Note: the PDK is modified. The flow below ran on IHP SG13G2 with a modified .lib file, in which the cells' delays, pin capacitances and power were randomly rescaled. The results are therefore not those of the original IHP SG13G2. The other PDK files (.lef, .gds, wire RC) are unchanged.

--- config.mk ---
export PLATFORM = ihp-sg13g2
export DESIGN_NAME = pn_result_bcd
export DESIGN_NICKNAME = d
export VERILOG_FILES = /design/src/rtl/pn_pkg.sv /design/src/rtl/pn_dd_core.sv /design/src/rtl/pn_result_bcd.sv
export SDC_FILE = /design/constraint.sdc
export NUM_CORES = 1
export LEC_CHECK = 0
export BUFFER_PORTS_ARGS = -buffer_cell sg13g2_buf_2
export CELL_PAD_IN_SITES_DETAIL_PLACEMENT = 1
export CELL_PAD_IN_SITES_GLOBAL_PLACEMENT = 2
export CORE_ASPECT_RATIO = 1.5
export CORE_UTILIZATION = 47
export CTS_CLUSTER_DIAMETER = 120
export DETAILED_ROUTE_END_ITERATION = 16
export GPL_TIMING_DRIVEN = 0
export LIB_FILES = /design/modified/sg13g2_stdcell_typ_1p20V_25C.lib
export PLACE_DENSITY_LB_ADDON = 0.08
export SKIP_LAST_GASP = 1
export SLEW_MARGIN = 20
export SYNTH_ARGS = -nofsm -noshare
export SYNTH_HDL_FRONTEND = slang
export SYNTH_SLANG_ARGS = --single-unit
export TNS_END_PERCENT = 100
--- constraint.sdc ---
create_clock -name clk -period 5.5 [get_ports clk]
set_input_delay 1.1 -clock clk [delete_from_list [all_inputs] [get_ports clk]]
set_output_delay 1.1 -clock clk [all_outputs]
set_load 0.02 [all_outputs]
--- src/rtl/pn_pkg.sv ---
// Shared types and sizes for the Polish-Notation result path.
// Latency: n/a (package only).
// Backpressure: n/a (package only).
//
// Contents: result width/digit constants, output FSM state enum,
// queued result entry struct and a saturating 2-bit increment helper.
package pn_pkg;

    localparam int PN_RES_W       = 32;
    localparam int PN_BCD_DIGITS  = 10;
    localparam int PN_MAX_RESULTS = 4;

    typedef enum logic [1:0] {
        IDLE = 2'd0,
        CONV = 2'd1,
        HOLD = 2'd2
    } pn_state_t;

    typedef struct packed {
        logic                first;
        logic [1:0]          idx;
        logic [PN_RES_W-1:0] data;
    } pn_res_entry_t;

    function automatic logic [1:0] pn_sat_inc2(input logic [1:0] v);
        return (v == 2'd3) ? 2'd3 : v + 2'd1;
    endfunction

endpackage

--- src/rtl/pn_dd_core.sv ---
// Iterative signed binary to sign + packed BCD converter (double-dabble).
// Latency: load edge, then W busy cycles; last is high during the final step.
// Backpressure: none; results stay on sign/bcd until the next load.
//
// Ports: clk, rst_n; load/din start a conversion; busy while stepping;
// last flags the cycle whose edge performs the final step; sign/bcd hold
// the result (bcd shows the partial value while busy).
module pn_dd_core #(
    parameter int W      = 32,
    parameter int DIGITS = 10
) (
    input  logic                  clk,
    input  logic                  rst_n,
    input  logic                  load,
    input  logic [W-1:0]          din,
    output logic                  busy,
    output logic                  last,
    output logic                  sign,
    output logic [4*DIGITS-1:0]   bcd
);

    localparam int CW = $clog2(W);

    logic [W-1:0]        mag_q;
    logic [CW-1:0]       step_q;
    logic [4*DIGITS-1:0] adj;

    // Digits >= 5 get +3 so the following left shift carries into the next digit.
    always_comb begin
        adj = bcd;
        for (int i = 0; i < DIGITS; i++) begin
            if (bcd[4*i +: 4] >= 4'd5)
                adj[4*i +: 4] = bcd[4*i +: 4] + 4'd3;
        end
    end

    assign last = busy && (step_q == CW'(W - 1));

    always_ff @(posedge clk or negedge rst_n) begin
        if (!rst_n) begin
            busy   <= 1'b0;
            sign   <= 1'b0;
            bcd    <= '0;
            mag_q  <= '0;
            step_q <= '0;
        end else if (load) begin
            busy   <= 1'b1;
            sign   <= din[W-1];
            // Unsigned W-bit negation: the most negative input maps to 2^(W-1).
            mag_q  <= din[W-1] ? (~din + W'(1)) : din;
            bcd    <= '0;
            step_q <= '0;
        end else if (busy) begin
            bcd    <= {adj[4*DIGITS-2:0], mag_q[W-1]};
            mag_q  <= {mag_q[W-2:0], 1'b0};
            step_q <= step_q + CW'(1);
            if (last)
                busy <= 1'b0;
        end
    end

endmodule

--- src/rtl/pn_result_bcd.sv ---
// Queues evaluator results, converts each to sign + BCD, presents them one at a time.
// Latency: push into idle empty block -> out_valid W+1 edges later; one result per W+1 cycles.
// Backpressure: out_valid/out_ready on output; input cannot stall, so overflow drops and sets ovf.
//
// Ports: clk, rst_n; in_valid/in_data from the evaluator; out_valid/out_ready
// handshake with out_sign, out_bcd, out_first, out_idx; ovf sticky drop flag.
module pn_result_bcd
    import pn_pkg::*;
#(
    parameter int DEPTH  = PN_MAX_RESULTS,
    parameter int W      = PN_RES_W,
    parameter int DIGITS = PN_BCD_DIGITS
) (
    input  logic                clk,
    input  logic                rst_n,
    input  logic                in_valid,
    input  logic [W-1:0]        in_data,
    output logic                out_valid,
    input  logic                out_ready,
    output logic                out_sign,
    output logic [4*DIGITS-1:0] out_bcd,
    output logic                out_first,
    output logic [1:0]          out_idx,
    output logic                ovf
);

    localparam int AW = $clog2(DEPTH);

    pn_res_entry_t mem [DEPTH];
    logic [AW-1:0] wr_ptr, rd_ptr;
    logic [AW:0]   count;
    logic          fifo_empty, fifo_full;
    logic          push, pop;

    pn_state_t     state_q, state_d;
    logic          dd_load, dd_busy, dd_last;

    logic          prev_vld;
    logic [1:0]    burst_cnt;
    logic [1:0]    tag_idx;
    logic          tag_first;

    assign fifo_empty = (count == '0);
    assign fifo_full  = (count == (AW+1)'(DEPTH));

    // A pop frees a slot on the same edge, so a full FIFO still accepts then.
    assign push = in_valid && (!fifo_full || pop);

    // Burst position: a new run starts whenever the previous cycle had no strobe.
    assign tag_first = !prev_vld;
    assign tag_idx   = prev_vld ? burst_cnt : 2'd0;

    always_ff @(posedge clk or negedge rst_n) begin
        if (!rst_n) begin
            prev_vld  <= 1'b0;
            burst_cnt <= 2'd0;
            ovf       <= 1'b0;
        end else begin
            prev_vld <= in_valid;
            if (push)
                burst_cnt <= pn_sat_inc2(tag_idx);
            else if (in_valid)
                burst_cnt <= tag_idx;   // dropped input does not advance the run
            if (in_valid && !push)
                ovf <= 1'b1;
        end
    end

    // Storage carries no reset; validity is tracked by count/pointers only.
    always_ff @(posedge clk) begin
        if (push)
            mem[wr_ptr] <= '{first: tag_first, idx: tag_idx, data: in_data};
    end

    always_ff @(posedge clk or negedge rst_n) begin
        if (!rst_n) begin
            wr_ptr <= '0;
            rd_ptr <= '0;
            count  <= '0;
        end else begin
            if (push)
                wr_ptr <= wr_ptr + AW'(1);
            if (pop)
                rd_ptr <= rd_ptr + AW'(1);
            if (push && !pop)
                count <= count + (AW+1)'(1);
            else if (pop && !push)
                count <= count - (AW+1)'(1);
        end
    end

    always_ff @(posedge clk or negedge rst_n) begin
        if (!rst_n)
            state_q <= IDLE;
        else
            state_q <= state_d;
    end

    always_comb begin
        state_d = state_q;
        pop     = 1'b0;
        dd_load = 1'b0;
        case (state_q)
            IDLE: begin
                if (!fifo_empty) begin
                    pop     = 1'b1;
                    dd_load = 1'b1;
                    state_d = CONV;
                end
            end
            CONV: begin
                if (dd_last)
                    state_d = HOLD;
            end
            HOLD: begin
                if (out_ready) begin
                    if (!fifo_empty) begin
                        pop     = 1'b1;
                        dd_load = 1'b1;
                        state_d = CONV;
                    end else begin
                        state_d = IDLE;
                    end
                end
            end
            default: state_d = IDLE;
        endcase
    end

    assign out_valid = (state_q == HOLD);

    // Tags travel beside the converter and are captured with the load.
    always_ff @(posedge clk or negedge rst_n) begin
        if (!rst_n) begin
            out_first <= 1'b0;
            out_idx   <= 2'd0;
        end else if (dd_load) begin
            out_first <= mem[rd_ptr].first;
            out_idx   <= mem[rd_ptr].idx;
        end
    end

    pn_dd_core #(
        .W      (W),
        .DIGITS (DIGITS)
    ) u_dd (
        .clk   (clk),
        .rst_n (rst_n),
        .load  (dd_load),
        .din   (mem[rd_ptr].data),
        .busy  (dd_busy),
        .last  (dd_last),
        .sign  (out_sign),
        .bcd   (out_bcd)
    );

    logic unused_busy;
    assign unused_busy = dd_busy;

endmodule
--- ihp-sg13g2_excerpts/config.mk ---
# Some lines of ihp-sg13g2/config.mk
# The design's config.mk overrides what is set with ?=.
export DONT_USE_CELLS += \
sg13g2_lgcp_1 \
sg13g2_sighold \
sg13g2_slgcp_1 \
sg13g2_dfrbp_2
export MIN_ROUTING_LAYER    ?= Metal2
export MAX_ROUTING_LAYER    ?= Metal5
--- ihp-sg13g2_excerpts/tech.lef ---
# Some lines of ihp-sg13g2/lef/sg13g2_tech.lef
LAYER Metal2
  TYPE ROUTING ;
  DIRECTION VERTICAL ;
  PITCH 0.48 ;
  WIDTH 0.20 ;
END Metal2
LAYER Metal3
  TYPE ROUTING ;
  DIRECTION HORIZONTAL ;
  PITCH 0.42 ;
  WIDTH 0.20 ;
END Metal3
LAYER Metal4
  TYPE ROUTING ;
  DIRECTION VERTICAL ;
  PITCH 0.48 ;
  WIDTH 0.20 ;
END Metal4
LAYER Metal5
  TYPE ROUTING ;
  DIRECTION HORIZONTAL ;
  PITCH 0.42 ;
  WIDTH 0.20 ;
END Metal5
# Some lines of ihp-sg13g2/lef/sg13g2_stdcell.lef
SITE CoreSite
  CLASS CORE ;
  SIZE 0.48 BY 3.78 ;
END CoreSite
--- ihp-sg13g2_excerpts/setRC.tcl ---
# Some lines of ihp-sg13g2/setRC.tcl
# kohm/um and pF/um, for estimates until the routed wires are extracted.
set_layer_rc -layer Metal2 -resistance 2.53519E-03 -capacitance 1.69121E-04
set_layer_rc -layer Metal3 -resistance 1.54329E-03 -capacitance 1.82832E-04
set_layer_rc -layer Metal4 -resistance 6.31424E-04 -capacitance 1.66454E-04
set_layer_rc -layer Metal5 -resistance 6.84051E-04 -capacitance 8.57431E-05
set_wire_rc -signal -resistance 2.07259E-03 -capacitance 1.73072E-04
set_wire_rc -clock -resistance 2.48603E-03 -capacitance 1.44812E-04
--- ihp-sg13g2_excerpts/modified/cells.lib ---
/* modified .lib (not the original values) */
/* Excerpt of the modified library that the flow read. It holds, for a selection of cell families,
   the type with the most total area after synthesis of run 1. Some cells of the worst setup path
   after synthesis of run 1 are included. Some of that path's arcs have their delay table, with only
   the index points near the path's slews and loads. Of an arc's conditions, only those that set its
   delay on the path are kept. Further tables are examples, with their first few index points only.
   Everything else is left out. */
/* /design/modified/sg13g2_stdcell_typ_1p20V_25C.lib (modified) */
library (sg13g2_stdcell_typ_1p20V_25C) {
  delay_model : table_lookup;
  capacitive_load_unit (1,pf);
  leakage_power_unit : "1pW";
  time_unit : "1ns";
  voltage_unit : "1V";
  nom_voltage : 1.2;
  power_lut_template (POWER_7x7ds1) {
    variable_1 : input_transition_time;
    variable_2 : total_output_net_capacitance;
  }
  lu_table_template (TIMING_DELAY_7x7ds1) {
    variable_1 : input_net_transition;
    variable_2 : total_output_net_capacitance;
  }
  power_lut_template (passive_POWER_7x1ds1) {
    variable_1 : input_transition_time;
  }
  cell (sg13g2_a221oi_1) {
    area : 14.5152;
    cell_leakage_power : 121.549;
    pin (Y) {
      direction : "output";
      function : "!((A1*A2)+(B1*B2)+C1)";
      timing () {
        related_pin : "A1";
        timing_sense : negative_unate;
        timing_type : combinational;
        cell_rise (TIMING_DELAY_7x7ds1) {
          index_1 ("0.0186, 0.0966, 0.174");
          index_2 ("0.001, 0.0234, 0.039");
          values ( \
            "0.085432, 0.24588, 0.355937", \
            "0.10811, 0.27024, 0.38057", \
            "0.123849, 0.288602, 0.399167" \
          );
        }
      }
      internal_power () {
        related_pin : "C1";
        rise_power (POWER_7x7ds1) {
          index_1 ("0.0186, 0.0966");
          index_2 ("0.001, 0.0234, 0.039");
          values ( \
            "0.0040976, 0.00444115, 0.0044423", \
            "0.00394006, 0.00417839, 0.00421642" \
          );
        }
      }
    }
    pin (A1) {
      direction : "input";
      capacitance : 0.00293688;
    }
    pin (A2) {
      direction : "input";
      capacitance : 0.00297245;
    }
    pin (B1) {
      direction : "input";
      capacitance : 0.00289528;
    }
    pin (B2) {
      direction : "input";
      capacitance : 0.00299038;
    }
    pin (C1) {
      direction : "input";
      capacitance : 0.00282734;
    }
  }
  cell (sg13g2_and2_1) {
    area : 9.072;
    cell_leakage_power : 114.216;
    pin (X) {
      direction : "output";
      function : "(A*B)";
      timing () {
        related_pin : "B";
        timing_sense : positive_unate;
        timing_type : combinational;
        cell_rise (TIMING_DELAY_7x7ds1) {
          index_1 ("0.0966, 0.174");
          index_2 ("0.001, 0.0234");
          values ( \
            "0.118067, 0.19884", \
            "0.142518, 0.22468" \
          );
        }
      }
    }
    pin (A) {
      direction : "input";
      capacitance : 0.00246628;
    }
    pin (B) {
      direction : "input";
      capacitance : 0.00246004;
    }
  }
  cell (sg13g2_buf_1) {
    area : 7.2576;
    cell_leakage_power : 83.8409;
    pin (X) {
      direction : "output";
      function : "A";
    }
    pin (A) {
      direction : "input";
      capacitance : 0.00233129;
    }
  }
  cell (sg13g2_buf_2) {
    area : 9.072;
    pin (X) {
      direction : "output";
      function : "A";
      timing () {
        related_pin : "A";
        timing_sense : positive_unate;
        timing_type : combinational;
        cell_rise (TIMING_DELAY_7x7ds1) {
          index_1 ("0.0186, 0.0966, 0.174, 0.3294");
          index_2 ("0.001, 0.0468, 0.078, 0.1296");
          values ( \
            "0.0527042, 0.11863, 0.159769, 0.227403", \
            "0.0878979, 0.15484, 0.195934, 0.263521", \
            "0.110669, 0.179003, 0.22016, 0.287831", \
            "0.143624, 0.215934, 0.256421, 0.323697" \
          );
        }
      }
    }
    pin (A) {
      direction : "input";
      capacitance : 0.00269784;
    }
  }
  cell (sg13g2_dfrbpq_1) {
    area : 48.9888;
    cell_leakage_power : 290.994;
    pin (Q) {
      direction : "output";
      function : "IQ";
      timing () {
        related_pin : "CLK";
        timing_sense : non_unate;
        timing_type : rising_edge;
        cell_rise (TIMING_DELAY_7x7ds1) {
          index_1 ("0.0186, 0.0966, 0.174");
          index_2 ("0.001, 0.0234, 0.039");
          values ( \
            "0.203206, 0.288023, 0.344334", \
            "0.252048, 0.337613, 0.394074", \
            "0.285418, 0.370825, 0.427272" \
          );
        }
      }
    }
    pin (CLK) {
      direction : "input";
      capacitance : 0.00271429;
      internal_power () {
        rise_power (passive_POWER_7x1ds1) {
          index_1 ("0.0186, 0.0966");
          values ( \
            "0.020547, 0.0198285" \
          );
        }
      }
    }
    pin (D) {
      direction : "input";
      capacitance : 0.00139123;
    }
    pin (RESET_B) {
      direction : "input";
      capacitance : 0.00498493;
    }
    ff (IQ,IQN) {
      clear : "RESET_B'";
      clocked_on : "CLK";
      next_state : "D";
    }
  }
  cell (sg13g2_inv_1) {
    area : 5.4432;
    cell_leakage_power : 33.3917;
    pin (Y) {
      direction : "output";
      function : "!(A)";
      timing () {
        related_pin : "A";
        timing_sense : negative_unate;
        timing_type : combinational;
        cell_rise (TIMING_DELAY_7x7ds1) {
          index_1 ("0.0186, 0.0966, 0.174");
          index_2 ("0.001, 0.0234, 0.039");
          values ( \
            "0.0180969, 0.0747093, 0.112761", \
            "0.0350534, 0.112094, 0.151661", \
            "0.0435242, 0.141706, 0.185889" \
          );
        }
      }
    }
    pin (A) {
      direction : "input";
      capacitance : 0.00263805;
    }
  }
  cell (sg13g2_mux2_1) {
    area : 18.144;
    cell_leakage_power : 169.974;
    pin (X) {
      direction : "output";
      function : "(!S*A0)+(S*A1)";
      timing () {
        related_pin : "S";
        timing_sense : negative_unate;
        timing_type : combinational;
        when : "(A0 * !A1)";
        cell_fall (TIMING_DELAY_7x7ds1) {
          index_1 ("0.0966, 0.174");
          index_2 ("0.001, 0.0234, 0.039");
          values ( \
            "0.22187, 0.307016, 0.353777", \
            "0.249313, 0.334307, 0.381261" \
          );
        }
      }
      internal_power () {
        related_pin : "S";
        rise_power (POWER_7x7ds1) {
          index_1 ("0.0186, 0.0966");
          index_2 ("0.001, 0.0234, 0.039");
          values ( \
            "0.0159751, 0.016645, 0.0166934", \
            "0.0158144, 0.0164502, 0.016553" \
          );
        }
      }
    }
    pin (A0) {
      direction : "input";
      capacitance : 0.00339227;
    }
    pin (A1) {
      direction : "input";
      capacitance : 0.00351922;
    }
    pin (S) {
      direction : "input";
      capacitance : 0.00616138;
    }
  }
  cell (sg13g2_nand2_1) {
    area : 7.2576;
    cell_leakage_power : 47.9349;
    pin (Y) {
      direction : "output";
      function : "!(A*B)";
    }
    pin (A) {
      direction : "input";
      capacitance : 0.00334768;
    }
    pin (B) {
      direction : "input";
      capacitance : 0.00345462;
    }
  }
  cell (sg13g2_nand2b_1) {
    area : 9.072;
    pin (Y) {
      direction : "output";
      function : "!(!A_N*B)";
      timing () {
        related_pin : "A_N";
        timing_sense : positive_unate;
        timing_type : combinational;
        cell_rise (TIMING_DELAY_7x7ds1) {
          index_1 ("0.0186, 0.0966");
          index_2 ("0.001, 0.0234");
          values ( \
            "0.0609452, 0.137549", \
            "0.0999661, 0.177237" \
          );
        }
      }
    }
    pin (A_N) {
      direction : "input";
      capacitance : 0.00260093;
    }
    pin (B) {
      direction : "input";
      capacitance : 0.00350943;
    }
  }
  cell (sg13g2_nor2_1) {
    area : 7.2576;
    cell_leakage_power : 48.9249;
    pin (Y) {
      direction : "output";
      function : "!(A+B)";
    }
    pin (A) {
      direction : "input";
      capacitance : 0.00364882;
    }
    pin (B) {
      direction : "input";
      capacitance : 0.00350287;
    }
  }
  cell (sg13g2_nor3_1) {
    area : 9.072;
    pin (Y) {
      direction : "output";
      function : "!(A+B+C)";
      timing () {
        related_pin : "C";
        timing_sense : negative_unate;
        timing_type : combinational;
        cell_rise (TIMING_DELAY_7x7ds1) {
          index_1 ("0.0966, 0.174, 0.3294");
          index_2 ("0.001, 0.0234");
          values ( \
            "0.0895194, 0.319558", \
            "0.107965, 0.353525", \
            "0.133762, 0.420516" \
          );
        }
      }
    }
    pin (A) {
      direction : "input";
      capacitance : 0.00361318;
    }
    pin (B) {
      direction : "input";
      capacitance : 0.00362671;
    }
    pin (C) {
      direction : "input";
      capacitance : 0.00347851;
    }
  }
  cell (sg13g2_o21ai_1) {
    area : 9.072;
    cell_leakage_power : 91.1808;
    pin (Y) {
      direction : "output";
      function : "!((A1+A2)*B1)";
      timing () {
        related_pin : "A1";
        timing_sense : negative_unate;
        timing_type : combinational;
        cell_fall (TIMING_DELAY_7x7ds1) {
          index_1 ("0.0186, 0.0966, 0.174");
          index_2 ("0.001, 0.0234, 0.039");
          values ( \
            "0.0556112, 0.169661, 0.247315", \
            "0.0878546, 0.211866, 0.290082", \
            "0.107863, 0.247558, 0.328864" \
          );
        }
      }
    }
    pin (A1) {
      direction : "input";
      capacitance : 0.00421444;
    }
    pin (A2) {
      direction : "input";
      capacitance : 0.00417575;
    }
    pin (B1) {
      direction : "input";
      capacitance : 0.00401204;
    }
  }
  cell (sg13g2_or2_1) {
    area : 9.072;
    cell_leakage_power : 81.5754;
    pin (X) {
      direction : "output";
      function : "(A+B)";
      timing () {
        related_pin : "A";
        timing_sense : positive_unate;
        timing_type : combinational;
        cell_rise (TIMING_DELAY_7x7ds1) {
          index_1 ("0.0186, 0.0966");
          index_2 ("0.001, 0.0234");
          values ( \
            "0.0484754, 0.105213", \
            "0.0804361, 0.137624" \
          );
        }
      }
    }
    pin (A) {
      direction : "input";
      capacitance : 0.00207375;
    }
    pin (B) {
      direction : "input";
      capacitance : 0.00192958;
    }
  }
  cell (sg13g2_tiehi) {
    area : 7.2576;
    cell_leakage_power : 44.1302;
    pin (L_HI) {
      direction : "output";
      function : "1";
    }
  }
  cell (sg13g2_xor2_1) {
    area : 14.5152;
    cell_leakage_power : 114.587;
    pin (X) {
      direction : "output";
      function : "(A^B)";
      timing () {
        related_pin : "A";
        timing_sense : non_unate;
        timing_type : combinational;
        cell_rise (TIMING_DELAY_7x7ds1) {
          index_1 ("0.0186, 0.0966");
          index_2 ("0.001, 0.0234");
          values ( \
            "0.0552026, 0.179227", \
            "0.0820992, 0.210341" \
          );
        }
      }
    }
    pin (A) {
      direction : "input";
      capacitance : 0.0075263;
    }
    pin (B) {
      direction : "input";
      capacitance : 0.00672765;
    }
  }
}
The following results are with the modified .lib, not the original.
# Word level (Yosys, flattened, before mapping)
# Memory sizes are Yosys's and may differ from the RTL's.
# Cells that the tools add are included.
[classes] n_addsub=17 multipliers=0 div_mod_pow=0 magnitude_cmp=10 eq_ne=8 n_shift=0 muxes=36 bitwise=1 n_reduce_logical=16
[ops] operator="2-to-1 mux 32 bit" count=3
[ops] operator="2-to-1 mux 40 bit" count=2
[ops] operator=">= comparator 4 x 3 -> 1 bit, second input constant" count=10
[ops] operator="adder 4 x 2 -> 4 bit, second input constant" count=9
[ops] operator="2-to-1 mux 4 bit" count=9
[ops] operator="adder 32 x 1 -> 32 bit, second input constant" count=1
[ops] operator="inverter 32 bit" count=1
[ops] operator="2-to-1 mux 2 bit" count=7
[ops] operator="2-to-1 mux 5 bit" count=2
[ops] operator="2-to-1 mux 3 bit" count=3
[ops] operator="2-to-1 mux 1 bit" count=8
[ops] operator="adder 2 x 1 -> 2 bit, second input constant" count=3
[ops] operator="case mux 2 bit (3 select lines)" count=1
[ops] operator="nonzero test 2 bit" count=3
[ops] operator="adder 5 x 1 -> 5 bit, second input constant" count=1
[ops] operator="== test 5 bit, second input constant" count=1
[ops] operator="logical AND 1 bit" count=5
[ops] operator="== test 2 bit, second input constant" count=2
[ops] operator="zero test 1 bit" count=4
[ops] operator="inequality test 2 bit, second input constant" count=2
[ops] operator="adder 3 x 1 -> 3 bit, second input constant" count=1
[ops] operator="adder 3 x 2 -> 3 bit, second input constant" count=1
[ops] operator="== test 3 bit, second input constant" count=1
[ops] operator="zero test 3 bit" count=1
[ops] operator="other kinds (7)" count=7
[totals] reg_bits=95 latch_bits=0 ram_bits=140 mem_bits_ro=0 inputBits=36 out_inout_bits=46 word_cells=103 n_memories=1
[memory_table] memory="mem" words=4 width=35 read_ports=1 rd_ports_with_merged_regs=0 write_ports=1 line_no="pn_result_bcd.sv:29" rtl="pn_res_entry_t mem [DEPTH];"

# Logic depth before layout (Yosys ltp)
# Gate-level depths: netlist of run 1.
[logic_depth] depth_word=10 depth_mapped=10 depth_no_buf=5

# Cells and area by module
# Synthesis of run 1 repeated with hierarchy kept, for this count alone.
[hier_totals] hier_cells=990 area_unflattened_um2=21659.9
[by_module_without_submodules] module="pn_result_bcd" instances=1 cells_each=437 area_per_inst_um2=12998.3 seq_area_each_um2=7642.3
[by_module_without_submodules] module="pn_dd_core" instances=1 cells_each=553 area_per_inst_um2=8661.6 seq_area_each_um2=3870.1

# Worst setup path before layout of run 1
# OpenSTA, ideal clock, no wires.
[synth_timing] kind="input to register" from="input out_ready" to="memory mem[1][34] (netlist bit)" setup_time_ns=0.163 arrival_time_ns=2.240 required_time_ns=5.337 slack_ns=3.097 path_stages=8 path_buffers=3 cell_sequence="nand2b_1 and2_1 buf_1 o21ai_1 nor3_1 buf_2 buf_2 mux2_1"
[synth_between] elab_chain_len=6
[synth_rtl] element="start, declared" line_no="pn_result_bcd.sv:19" rtl="input logic out_ready,"
[synth_rtl] element="2-to-1 mux 1 bit" line_no="pn_result_bcd.sv:116" rtl="if (out_ready) begin"
[synth_rtl] element="case mux 1 bit (2 select lines)" line_no="pn_result_bcd.sv:103" rtl="case (state_q)"
[synth_rtl] element="logical OR 1 bit" line_no="pn_result_bcd.sv:47" rtl="assign push = in_valid && (!fifo_full || pop);"
[synth_rtl] element="logical AND 1 bit" line_no="pn_result_bcd.sv:47"
[synth_rtl] element="2-to-1 mux 1 bit" line_no="pn_result_bcd.sv:71" rtl="if (push)"
[synth_rtl] element="2-to-1 mux 1 bit (implied by the code)" line_no="pn_result_bcd.sv:72" rtl="mem[wr_ptr] <= '{first: tag_first, idx: tag_idx, data: in_data};"
[synth_rtl] element="end, declared" line_no="pn_result_bcd.sv:29"
# Every way passes these cells.

# Worst setup path after layout of run 1
[layout_timing] from="register rd_ptr[0]" to="register u_dd.mag_q[21]"
[layout_between] elab_chain_len=5
[layout_rtl] element="start, declared" line_no="pn_result_bcd.sv:30" rtl="logic [AW-1:0] wr_ptr, rd_ptr;"
[layout_rtl] element="start signal, assigned" line_no="pn_result_bcd.sv:84" rtl="rd_ptr <= rd_ptr + AW'(1);"
[layout_rtl] element="memory read (4 x 35 bit) *"
[layout_rtl] element="inverter 32 bit" line_no="pn_dd_core.sv:50" rtl="mag_q <= din[W-1] ? (~din + W'(1)) : din;"
[layout_rtl] element="adder 32 x 1 -> 32 bit" line_no="pn_dd_core.sv:50"
[layout_rtl] element="2-to-1 mux 32 bit *" line_no="pn_dd_core.sv:50"
[layout_rtl] element="2-to-1 mux 32 bit *" line_no="pn_dd_core.sv:46" rtl="end else if (load) begin"
[layout_rtl] element="end signal, assigned" line_no="pn_dd_core.sv:50"
[layout_rtl] element="end signal, assigned" line_no="pn_dd_core.sv:55" rtl="mag_q <= {mag_q[W-2:0], 1'b0};"
[layout_rtl] element="end, declared" line_no="pn_dd_core.sv:24" rtl="logic [W-1:0] mag_q;"
# Every way passes the cells marked *; elsewhere a longest branch is shown, timed or not.
# A chain may end at the register's enable or synchronous reset.

# Cells and area after synthesis of run 1, for the excerpt's cell types
[synth_cells_by_type] cell="dfrbpq_1" count=235 total_area_um2=11512.4
[synth_cells_by_type] cell="mux2_1" count=156 total_area_um2=2830.5
[synth_cells_by_type] cell="a221oi_1" count=40 total_area_um2=580.6
[synth_cells_by_type] cell="nor2_1" count=78 total_area_um2=566.1
[synth_cells_by_type] cell="buf_1" count=75 total_area_um2=544.3
[synth_cells_by_type] cell="o21ai_1" count=58 total_area_um2=526.2
[synth_cells_by_type] cell="nand2_1" count=53 total_area_um2=384.7
[synth_cells_by_type] cell="nor3_1" count=30 total_area_um2=272.2
[synth_cells_by_type] cell="buf_2" count=23 total_area_um2=208.7
[synth_cells_by_type] cell="and2_1" count=21 total_area_um2=190.5
[synth_cells_by_type] cell="xor2_1" count=12 total_area_um2=174.2
[synth_cells_by_type] cell="or2_1" count=13 total_area_um2=117.9
[synth_cells_by_type] cell="nand2b_1" count=10 total_area_um2=90.7
[synth_cells_by_type] cell="inv_1" count=13 total_area_um2=70.8
[synth_cells_by_type] cell="tiehi" count=1 total_area_um2=7.3
[synth_cells_by_type] cell="types not in the excerpt (19)" count=261 total_area_um2=3855.0
[synth_cells_by_type] cell="total" count=1079 total_area_um2=21931.9

# Slew, load and delay along the worst setup path after synthesis of run 1
# OpenSTA, ideal clock, no wires.
[synth_path_start] kind="input to register" port_arrival_ns=1.1000
[synth_path_arcs] cell="nand2b_1" pins="A_N->Y" edge_in_out="rise->rise" input_transition_ns=0.0000 fanout=5 output_load_pF=0.0166 arc_delay_ns=0.1049 out_arrival_ns=1.2049
[synth_path_arcs] cell="and2_1" pins="B->X" edge_in_out="rise->rise" input_transition_ns=0.0992 fanout=1 output_load_pF=0.0024 arc_delay_ns=0.1238 out_arrival_ns=1.3287
[synth_path_arcs] cell="buf_1" pins="A->X" edge_in_out="rise->rise" input_transition_ns=0.0299 fanout=4 output_load_pF=0.0146 arc_delay_ns=0.0889 out_arrival_ns=1.4176
[synth_path_arcs] cell="o21ai_1" pins="A1->Y" edge_in_out="rise->fall" input_transition_ns=0.0650 fanout=4 output_load_pF=0.0137 arc_delay_ns=0.1430 out_arrival_ns=1.5605
[synth_path_arcs] cell="nor3_1" pins="C->Y" edge_in_out="fall->rise" input_transition_ns=0.1284 fanout=1 output_load_pF=0.0027 arc_delay_ns=0.1155 out_arrival_ns=1.6760
[synth_path_arcs] cell="buf_2" pins="A->X" edge_in_out="rise->rise" input_transition_ns=0.1022 fanout=9 output_load_pF=0.0455 arc_delay_ns=0.1547 out_arrival_ns=1.8308
[synth_path_arcs] cell="buf_2" pins="A->X" edge_in_out="rise->rise" input_transition_ns=0.0961 fanout=10 output_load_pF=0.0622 arc_delay_ns=0.1748 out_arrival_ns=2.0056
[synth_path_arcs] cell="mux2_1" pins="S->X" edge_in_out="rise->fall" input_transition_ns=0.1273 fanout=1 output_load_pF=0.0014 arc_delay_ns=0.2343 out_arrival_ns=2.2399
[synth_path_end] arrival_time_ns=2.2399 required_time_ns=5.3369 slack_ns=3.0970

The following results are with the modified .lib, not the original.
==> results of run 1 <==
-- cells in the final DEF (no fill, tap or decap), drive strengths merged, types with 10 or more instances in the layout --
cell,instances
nor4,33
tiehi,140
nor2b,23
nand2,53
mux2,156
nor2,78
dfrbpq,235
nand2b,10
buf,313
xor2,12
mux4,35
nor3,32
a22oi,15
nand3,42
and2,21
a221oi,40
or2,13
xnor2,11
inv,13
a21oi,55
o21ai,58
-- per-layer routing --
| metal | routed length, microns | track usage | up-vias |
|---|---|---|---|
| Metal3 | 19500 | 0.143 | 257 |
| Metal1 | - | - | 4711 |
| Metal4 | 2150 | 0.00202 | 4 |
| Metal2 | 28300 | 0.295 | 4557 |
| Metal5 | 6 | 0 | - |
-- power breakdown --
| group | internal, W | switching, W | total, W |
|---|---|---|---|
| clock network | 0.00137 | 0.000529 | 0.00190 |
| logic | 0.00218 | 0.00177 | 0.00395 |
| registers | 0.00646 | 0.000343 | 0.00681 |
-- flip-flops by register name, summed over array words and instances, names as in the netlist --
register,cells
rd_ptr,2
out_first,1
u_dd.busy,1
burst_cnt,2
out_idx,2
u_dd.sign,1
u_dd.mag_q,32
ovf,1
u_dd.step_q,5
state_q,2
mem,140
prev_vld,1
wr_ptr,2
u_dd.bcd,40
count,3
-- layout make-up --
class | count | area [sq um] | area share
Sequential cell | 235 | 11500 | 0.443
Buffer | 108 | 969 | 0.0373
Clock buffer | 42 | 1710 | 0.0658
Inverter | 13 | 70.8 | 0.00272
Timing Repair Buffer | 163 | 1330 | 0.0512
Multi-Input combinational cell | 722 | 9370 | 0.361
Tie cell | 140 | 1020 | 0.0391
-- metrics by stage --
step           cell area [sq um]  power, W  worst slack (ns)  instances
2_1_floorplan              22900   0.00968              3.10       1218
3_3_place_gp               23700    0.0105              2.66       1299
3_5_place_dp               24300    0.0108              1.49       1381
4_1_cts                    26000    0.0127              1.48       1423
5_1_grt                    26000    0.0131              1.30       1423
6_report                   26000    0.0127              1.50       1423
-- kinds of logic (layout without fill, tap and decap cells) --
group / after synthesis / in the layout / share of synthesized area
xor gates and xnor gates: 23 / 23 / 0.0152
DFF: 235 / 235 / 0.525
buffers and inverters: 121 / 326 / 0.0474
and+or+nand+nor: 336 / 336 / 0.139
other: 1 / 140 / 0.000331
AOI/OAI and AO/OA: 172 / 172 / 0.0830
muxes: 191 / 191 / 0.190
-- worst register-to-register path, delay by kind of cell (launching register included) --
family | cells | stage delay, ns
AND/OR/NAND/NOR | 2 | 0.23
flip-flops | 1 | 0.28
multiplexers | 1 | 0.38
buffers and inverters | 13 | 2.92
-- how the worst min path moves through the flow --
stage / depth (start not counted) / endpoint
finish: 1 / ovf$_DFFE_PN0P_
global route: 1 / ovf$_DFFE_PN0P_
CTS: 1 / ovf$_DFFE_PN0P_
detailed placement: 1 / ovf$_DFFE_PN0P_
global placement: 1 / ovf$_DFFE_PN0P_
floorplan: 2 / burst_cnt[1]$_DFFE_PN0P_
==> results.md, run 1 <==
* CTS Sinks at 235
* Clk pin slew, worst setup/hold paths at 0.02 ns
* Worst path slowest cell: buf_1
* FF+latch count, synth at 235
* Count leader, synth: dfrbpq_1
* Dominant cell type by area after synthesis: dfrbpq_1
* Fin crit share at 0.727
* Share of cells above drive strength 1 at 0.114
* Rel. slew slack at 0.793
* Yosys warns at 1
* Register area share after synthesis at 0.525
* Gr usage total at 0.106
* Post-CTS sizing at 0
* Clock Path Buffers at 3
* Row Count at 69
* Commonest cells post-synth: dfrbpq_1 (235), mux2_1 (156), nor2_1 (78), buf_1 (75), o21ai_1 (58)
* DIE HEIGHT at 300 microns
* Final RePlAce weighted congestion at 0.469
* Initial Utilization at 0.479
* Core area at 45800 sq um
* CP Capture Point: u_dd.mag_q[21]$_DFFE_PN0P_
* Tapcell Cnt at 0
* Post-DRT Antenna Nets at 0
* WL per Instance at 35.1 microns
* Final setup TNS at 0 ns
* WL final at 50000 microns
* Crit path depth at 16
* Unrepaired setup endpoints after global routing: false
* Setup CP Type: flip-flop to flip-flop
* Register-to-register setup slack at 1.50 ns
* I/O pin cnt at 82
* Pins over their slew limit at 0
* Leak at 942 nW
* Required @ worst endpoint at 5.58 ns
* First-pass GRT wire length at 76000 microns
* Distinct cell type count after synthesis at 34
* Drt drc at 0
* Initial antenna violation count at 1
* Final Hold Viols at 0
* Crit path top cell by count: buf_1
* Max incr delay on CP at 0.40 ns
* Die Span X at 211 microns
* Filler cell count at 2834
* Worst skew pair latency at 0.28 ns
* CP Launch Type: flip-flop
* RR Endpoint: u_dd.mag_q[21]$_DFFE_PN0P_
* Layout area overhead at 18.5%
* CTS tree: built
* Outcome: completed
* Maximum clock frequency at 250 MHz
* Nets at 1458
* Max Cap Viol at 0
* Worst path cell trace: buf_16 > buf_1 > buf_16 > buf_1 > buf_4 > buf_1 > mux4_1 > buf_2 > buf_2 > buf_1 > buf_2 > buf_1 > buf_2 > buf_1 > nor3_1 > nor4_1
* Final Skew at 0.0106 ns
* Hold Crit Class: flip-flop to flip-flop
* Htree depth at 3
* Min Hold Slack at 0.328 ns
* Vias in the first global route at 9928
* Maximum VDD drop at 4130 uV
* Post-synth top flop: dfrbpq_1
* Worst path buffer plus inverter count at 13
* Largest net degree at the start of global routing at 9
* Worst Path Max Fanout at 8
* Critical path's top delay family: buffers and inverters
* Final setup violation count at 0
* Clock Tree Root: buf_8
* Worst EP arrival at 4.08 ns
* Drt initial violations at 569
* Worst-Margin Slew at 0.518 ns
* Postcts setup bufs at 0
* Syn Inst Count at 1079
* Max-fanout violation count at 0
* Share of the synthesized area in the top cell type at 0.525
* DR pass1 iterations at 5
* Routed vias/inst at 6.70
* Worst Hold Launch: ovf$_DFFE_PN0P_
* Tmin final at 4.00 ns
* Die area at 63300 sq um
* Post-CTS Hold Buffers at 0
* CP Capture Type: flip-flop
* Syn avg cell area at 20.3 sq um
* Worst Setup SP: rd_ptr[0]$_DFFE_PN0P_
* HPWL after DPL at 38500 microns
* Number of diodes at 0
* CTS buffer count at 39
* PwrDens at 487 nW/um^2
* R2R cell count at 16
* Via Count at 9529
* Worst R2R Start: rd_ptr[0]$_DFFE_PN0P_
* Post-Route Utilization at 0.567
* Gr ovfl total at 0
* Synth area leaders: dfrbpq_1 (52%), mux2_1 (13%), mux4_1 (6.1%)
* Port buffer count at 81
* Synthesized area at 21900 sq um
No activity file was read; power rests on OpenSTA's default activity.
==> run 2: changes to the inputs <==
--- a/config.mk
+++ b/config.mk
@@ -9,7 +9,7 @@
 export CELL_PAD_IN_SITES_DETAIL_PLACEMENT = 1
 export CELL_PAD_IN_SITES_GLOBAL_PLACEMENT = 2
 export CORE_ASPECT_RATIO = 1.5
-export CORE_UTILIZATION = 47
+export CORE_UTILIZATION = 44
 export CTS_CLUSTER_DIAMETER = 120
 export DETAILED_ROUTE_END_ITERATION = 16
 export GPL_TIMING_DRIVEN = 0
==> constraint.sdc (replaced) <==
create_clock -name clk -period 3.9 [get_ports clk]
set_input_delay 0.78 -clock clk [delete_from_list [all_inputs] [get_ports clk]]
set_output_delay 0.78 -clock clk [all_outputs]
set_load 0.02 [all_outputs]
The following results are with the modified .lib, not the original.
==> run 2 against run 1 <==
Setup slack worse by 1.1 ns. Cell count hardly changed. Routed wire length hardly changed. Combinational power is 41% higher. Worst hold slack better by 0.0056 ns. Clock-buffer cell count stayed put. Register-to-register slack worse by 1.1 ns. Cell area hardly changed. Critical path depth stayed put. Global-route usage is 0.51 points lower. Clock power is 41% higher. Largest cell class unchanged.
==> results.md, run 2 (same netlist as run 1, synthesis figures left out) <==
* Die area at 67000 sq um (was 63300 sq um)
* Max reg flops at 140 (unchanged)
* Max-fanout violation count at 0 (unchanged)
* Initial antenna violation count at 0 (was 1)
* Initial Utilization at 0.449 (was 0.479)
* CP Capture Type: flip-flop (unchanged)
* Die Span X at 217 microns (was 211 microns)
* Worst-Margin Slew at 0.499 ns (was 0.518 ns)
* Vias in the first global route at 10124 (was 9928)
* Area taken by multi-input logic gates at 9370 sq um (unchanged)
* Setup CP Type: flip-flop to flip-flop (unchanged)
* WL per Instance at 35.2 microns (was 35.1 microns)
* DRT Metal2 WL at 28400 microns (was 28300 microns)
* Clock Path Buffers at 3 (unchanged)
* Commonest non-fill, non-tap cell in the layout: dfrbpq_1 (unchanged)
* HPWL after DPL at 38900 microns (was 38500 microns)
* Post-CTS Hold Buffers at 0 (unchanged)
* Drt drc at 0 (unchanged)
* Worst EP arrival at 3.56 ns (was 4.08 ns)
* CTS Sinks at 235 (unchanged)
* Biggest regs: mem (140), u_dd.bcd (40), u_dd.mag_q (32) (unchanged)
* Metal3 wire len at 19700 microns (was 19500 microns)
* Largest net degree at the start of global routing at 9 (unchanged)
* Gr usage total at 0.101 (was 0.106)
* Routed vias/inst at 6.68 (was 6.70)
* Nets at 1457 (was 1458)
* Filler cell count at 3066 (was 2834)
* CTS tree: built (unchanged)
* Drt initial violations at 609 (was 569)
* Reg with most FFs: mem (unchanged)
* Gr ovfl total at 0 (unchanged)
* Final setup TNS at 0 ns (unchanged)
* CTS buffer count at 39 (unchanged)
* Leak at 1090 nW (was 942 nW)
* Clock Tree Root: buf_8 (unchanged)
* Final setup violation count at 0 (unchanged)
* Final RePlAce weighted congestion at 0.479 (was 0.469)
* Worst skew pair latency at 0.28 ns (about the same)
* Max Used Layer: Metal4 (was Metal5)
* Post-route setup slack at 0.418 ns (was 1.50 ns)
* Port buffer count at 81 (unchanged)
* CP Launch Type: flip-flop (unchanged)
* Power, Total at 0.0178 W (was 0.0127 W)
* Final Hold Viols at 0 (unchanged)
* Required @ worst endpoint at 3.98 ns (was 5.58 ns)
* Pins over their slew limit at 0 (unchanged)
* Placed cell count at 1380 (was 1381)
* Core area at 48800 sq um (was 45800 sq um)
* Htree depth at 3 (unchanged)
* PwrDens at 687 nW/um^2 (was 487 nW/um^2)
* Row Count at 71 (was 69)
* Commonest cells after routing, fill and taps aside: dfrbpq_1 (235), mux2_1 (156), buf_1 (154) (was dfrbpq_1 (235), buf_1 (157), mux2_1 (156))
* I/O pin cnt at 82 (unchanged)
* Fin crit share at 0.893 (was 0.727)
* Tapcell Cnt at 0 (unchanged)
* Postcts setup bufs at 0 (unchanged)
* Rel. slew slack at 0.801 (was 0.793)
* DIE HEIGHT at 308 microns (was 300 microns)
* Outcome: completed (unchanged)
* First-pass GRT wire length at 76300 microns (was 76000 microns)
* Storage cell area at 11500 sq um (unchanged)
* Worst Path Max Fanout at 8 (unchanged)
* Final Skew at 0.0113 ns (was 0.0106 ns)
* Number of diodes at 0 (unchanged)
* Maximum VDD drop at 4370 uV (was 4130 uV)
* Post-DRT Antenna Nets at 0 (unchanged)
* Maximum clock frequency at 287 MHz (was 250 MHz)
* Metal4 WL post-DR at 1920 microns (was 2150 microns)
* Layout area overhead at 18.4% (was 18.5%)
* Via Count at 9503 (was 9529)
* Unrepaired setup endpoints after global routing: false (unchanged)
* Tmin final at 3.48 ns (was 4.00 ns)
* Setup WS pre-CTS at 0.000778 ns (was 1.49 ns)
* WL final at 50000 microns (about the same)
* Max Cap Viol at 0 (unchanged)
* Hold Crit Class: flip-flop to flip-flop (unchanged)
* Share of cells above drive strength 1 at 0.115 (was 0.114)
* Non-filler cells in the finished layout at 1422 (was 1423)
* DR pass1 iterations at 4 (was 5)
* Clk pin slew, worst setup/hold paths at 0.03 ns (was 0.02 ns)
-- run 2: changes by cell type in the layout (fill, tap and decap cells not counted), sizes merged --
cell / delta
buf: -1
-- run 2: per-stage QoR --
stage / util / hold WS, ns / area [sq um]
final: 0.532 / 0.333 / 26000
after global routing: 0.532 / 0.347 / 26000
after CTS: 0.532 / 0.337 / 26000
after global placement: 0.485 / 0.318 / 23700
after detailed placement: 0.497 / 0.327 / 24300
after floorplan: - / 0.317 / 22900
-- run 2: report_power, final --
part	total, W	switching [W]	internal (W)
Sequential	0.00959	0.000473	0.00912
Combinational	0.00558	0.00251	0.00307
Clock	0.00268	0.000746	0.00193
-- run 2: worst paths after layout --
kind | depth (start not counted) | startpoint | slack (ns) | to
setup / recovery | 16 | rd_ptr[0]$_DFFE_PN0P_ | 0.42 | u_dd.mag_q[19]$_DFFE_PN0P_
hold / removal | 1 | ovf$_DFFE_PN0P_ | 0.33 | ovf$_DFFE_PN0P_
setup reg to reg | 16 | rd_ptr[0]$_DFFE_PN0P_ | 0.42 | u_dd.mag_q[19]$_DFFE_PN0P_
hold reg to reg | 1 | ovf$_DFFE_PN0P_ | 0.33 | ovf$_DFFE_PN0P_
max in group asynchronous | 4 | rst_n | 2.33 | u_dd.bcd[33]$_DFFE_PN0P_
min in group asynchronous | 2 | rst_n | 0.94 | u_dd.mag_q[5]$_DFFE_PN0P_
-- run 2: layout make-up --
type                    count  share of cell area
plain buffers             108              0.0373
clock buffers              42              0.0658
inverters                  13             0.00272
multi-input cells         722               0.361
flip-flops and latches    235               0.443
tie cells                 140              0.0391
repair buffers            162              0.0511
-- run 2: critical path, stage by stage, from the launching register on --
cell and delay (ns):
dfrbpq_1 0.27, buf_16 0.10, buf_2 0.24, buf_16 0.14, buf_1 0.34, buf_4 0.24, buf_2 0.23, mux4_1 0.28
buf_2 0.14, buf_2 0.14, buf_1 0.23, buf_2 0.17, buf_1 0.18, buf_2 0.15, buf_1 0.20, nor3_1 0.09
nor4_1 0.13
-- run 2: timing repair --
action                     in CTS  in global routing
setup endpoints to repair       5                  5
hold endpoints to repair        0                  0
gates resized for setup         1                  1
-- run 2: routing by layer --
metal   up-vias  track usage
Metal3      206        0.138
Metal1     4709            -
Metal4        0      0.00604
Metal2     4588        0.275
Metal5        -            0
==> run 3: changes to the inputs <==
--- a/config.mk
+++ b/config.mk
@@ -15,6 +15,7 @@
 export GPL_TIMING_DRIVEN = 0
 export LIB_FILES = /design/modified/sg13g2_stdcell_typ_1p20V_25C.lib
 export PLACE_DENSITY_LB_ADDON = 0.08
+export RECOVER_POWER = 100
 export SKIP_LAST_GASP = 1
 export SLEW_MARGIN = 20
 export SYNTH_ARGS = -nofsm -noshare
The following results are with the modified .lib, not the original.
==> run 3 against run 2 <==
Power down 0.47%. Die area is the same. Cell area down 0.56%. Combinational power decreased by 1%. Worst hold slack improved by 0.0011 ns. Flip-flop and latch count did not move. Setup slack worse by 0.088 ns. First-iteration DRC count decreased by 7.1%. Via count is essentially flat. Sequential share of layout area grew 0.25 points. Largest power group unchanged.
==> results.md, run 3 (same netlist as run 1, synthesis figures left out) <==
* Switching power at 0.00373 W (about the same)
* Leak at 1090 nW (about the same)
* Metal4 GRT Util at 0.00604 (unchanged)
* Maximum VDD drop at 5810 uV (was 4370 uV)
* Max reg flops at 140 (unchanged)
* Tmin final at 3.57 ns (was 3.48 ns)
* CTS Sinks at 235 (unchanged)
* Required @ worst endpoint at 3.98 ns (about the same)
* Die area at 67000 sq um (unchanged)
* Setup CP Type: flip-flop to flip-flop (unchanged)
* Final setup TNS at 0 ns (unchanged)
* Worst EP arrival at 3.65 ns (was 3.56 ns)
* Largest net degree at the start of global routing at 9 (unchanged)
* First-pass GRT wire length at 76300 microns (unchanged)
* Vias in the first global route at 10124 (unchanged)
* Final RePlAce weighted congestion at 0.479 (unchanged)
* WL final at 49900 microns (was 50000 microns)
* Metal2 GRT Util at 0.275 (unchanged)
* Clk pin slew, worst setup/hold paths at 0.03 ns (about the same)
* Hold endpoint: ovf$_DFFE_PN0P_ (unchanged)
* DIE HEIGHT at 308 microns (unchanged)
* Power, Total at 0.0178 W (about the same)
* Commonest cells after routing, fill and taps aside: dfrbpq_1 (235), buf_1 (223), mux2_1 (156) (was dfrbpq_1 (235), mux2_1 (156), buf_1 (154))
* Register-to-register setup slack at 0.33 ns (was 0.42 ns)
* Clock Path Buffers at 3 (unchanged)
* CTS tree: built (unchanged)
* Number of diodes at 0 (unchanged)
* Internal power at 0.0140 W (was 0.0141 W)
* Maximum clock frequency at 280 MHz (was 287 MHz)
* Row Count at 71 (unchanged)
* Biggest regs: mem (140), u_dd.bcd (40), u_dd.mag_q (32) (unchanged)
* Clock Tree Root: buf_8 (unchanged)
* PwrDens at 687 nW/um^2 (about the same)
* Via Count at 9497 (was 9503)
* Worst Path Max Fanout at 8 (unchanged)
* Gr usage total at 0.101 (unchanged)
* Nets at 1457 (unchanged)
* Commonest non-fill, non-tap cell in the layout: dfrbpq_1 (unchanged)
* HPWL after DPL at 38900 microns (unchanged)
* Htree depth at 3 (unchanged)
* Max-fanout violation count at 0 (unchanged)
* CP Capture Type: flip-flop (unchanged)
* Drt initial violations at 566 (was 609)
* RR Endpoint: u_dd.mag_q[19]$_DFFE_PN0P_ (unchanged)
* Hold Crit Class: flip-flop to flip-flop (unchanged)
* Routed vias/inst at 6.68 (about the same)
* Tapcell Cnt at 0 (unchanged)
* DR pass1 iterations at 4 (unchanged)
* Post-DRT Antenna Nets at 0 (unchanged)
* Drt drc at 0 (unchanged)
* Fin crit share at 0.915 (was 0.893)
* Net Sw Frac at 0.210 (was 0.209)
* Final Skew at 0.0112 ns (was 0.0113 ns)
* Unrepaired setup endpoints after global routing: false (unchanged)
* Rel. slew slack at 0.804 (was 0.801)
* Worst Hold Launch: ovf$_DFFE_PN0P_ (unchanged)
* Outcome: completed (unchanged)
* Initial antenna violation count at 0 (unchanged)
* Postcts setup bufs at 0 (unchanged)
* Pins over their slew limit at 0 (unchanged)
* Final setup violation count at 0 (unchanged)
* Max Cap Viol at 0 (unchanged)
* CTS buffer count at 39 (unchanged)
* Worst R2R Start: rd_ptr[0]$_DFFE_PN0P_ (unchanged)
* Worst skew pair latency at 0.28 ns (about the same)
* GR peak layer: Metal2 (unchanged)
* CP Launch Type: flip-flop (unchanged)
* Die Span X at 217 microns (unchanged)
* Worst Hold Depth at 1 (unchanged)
* Layout area overhead at 17.8% (was 18.4%)
* Gr ovfl total at 0 (unchanged)
* Global Route Metal3 Usage at 0.138 (unchanged)
* I/O pin cnt at 82 (unchanged)
* Worst-Margin Slew at 0.492 ns (was 0.499 ns)
* Clock Power Share at 0.151 (was 0.150)
* Reg with most FFs: mem (unchanged)
* Share of cells above drive strength 1 at 0.0668 (was 0.115)
* Sequential share of power at 0.540 (was 0.537)
* Min Hold Slack at 0.334 ns (was 0.333 ns)
* WL per Instance at 35.1 microns (was 35.2 microns)
* Comb power frac at 0.310 (was 0.313)
* Initial Utilization at 0.449 (unchanged)
* Port buffer count at 81 (unchanged)
* Final Hold Viols at 0 (unchanged)
* Core area at 48800 sq um (unchanged)
* R2R cell count at 16 (unchanged)
## run 3: final cells by class
cell class	instances	area, sq um
buffer	108	911
clock buffer	42	1710
fill	3080	23000
inverter	13	70.8
multi-input combinational	722	9370
sequential	235	11500
tie	140	1020
timing repair buffer	162	1240
## run 3: repair_timing
action / 4_1_cts / 5_1_grt
hold buffers: 0 / 0
endpoints found under the hold margin: 0 / 0
resized for setup: 1 / 1
setup endpoints to repair: 5 / 5
## run 3: worst max path at each step
stage                          startpoint                          to  slack [ns]  depth (start not counted)
floorplan                       out_ready        mem[1][34]$_DFFE_PP_        1.82                          8
global placement                out_ready        mem[2][29]$_DFFE_PP_        1.42                          8
detailed placement  rd_ptr[0]$_DFFE_PN0P_  u_dd.mag_q[14]$_DFFE_PN0P_      0.0008                         16
CTS                 rd_ptr[0]$_DFFE_PN0P_  u_dd.mag_q[14]$_DFFE_PN0P_        0.20                         16
global route        rd_ptr[0]$_DFFE_PN0P_  u_dd.mag_q[19]$_DFFE_PN0P_        0.13                         16
finish              rd_ptr[0]$_DFFE_PN0P_  u_dd.mag_q[19]$_DFFE_PN0P_        0.33                         16
## run 3: stage by stage
stage / area (sq um) / util / instances / worst slack, ns
2_1_floorplan: 22900 / - / 1218 / 1.82
3_3_place_gp: 23700 / 0.485 / 1299 / 1.42
3_5_place_dp: 24300 / 0.497 / 1380 / 0.000778
4_1_cts: 26000 / 0.532 / 1422 / 0.203
5_1_grt: 25800 / 0.529 / 1422 / 0.131
6_report: 25800 / 0.529 / 1422 / 0.330
## run 3: power groups by stage
| stage | clock (W) | sequential [W] | combinational [W] |
|---|---|---|---|
| floorplan | 0 | 0.00959 | 0.00407 |
| global placement | 0 | 0.00962 | 0.00526 |
| detailed placement | 0 | 0.00964 | 0.00558 |
| CTS | 0.00269 | 0.00960 | 0.00561 |
| global route | 0.00278 | 0.00969 | 0.00594 |
| finish | 0.00268 | 0.00959 | 0.00550 |
## run 3: worst max-delay path, cell delays in order, from the launching register on
cell      delay [ns]
dfrbpq_1        0.28
buf_16          0.10
buf_2           0.23
buf_16          0.13
buf_1           0.34
buf_1           0.27
buf_2           0.27
mux4_1          0.28
buf_2           0.15
buf_2           0.15
buf_1           0.23
buf_2           0.17
buf_1           0.19
buf_2           0.16
buf_1           0.21
nor3_1          0.09
nor4_1          0.13
## run 3: per-layer routing
| metal | wire, microns | vias up |
|---|---|---|
| Metal1 | - | 4705 |
| Metal2 | 28400 | 4580 |
| Metal3 | 19600 | 206 |
| Metal4 | 1870 | 6 |
| Metal5 | 45 | - |
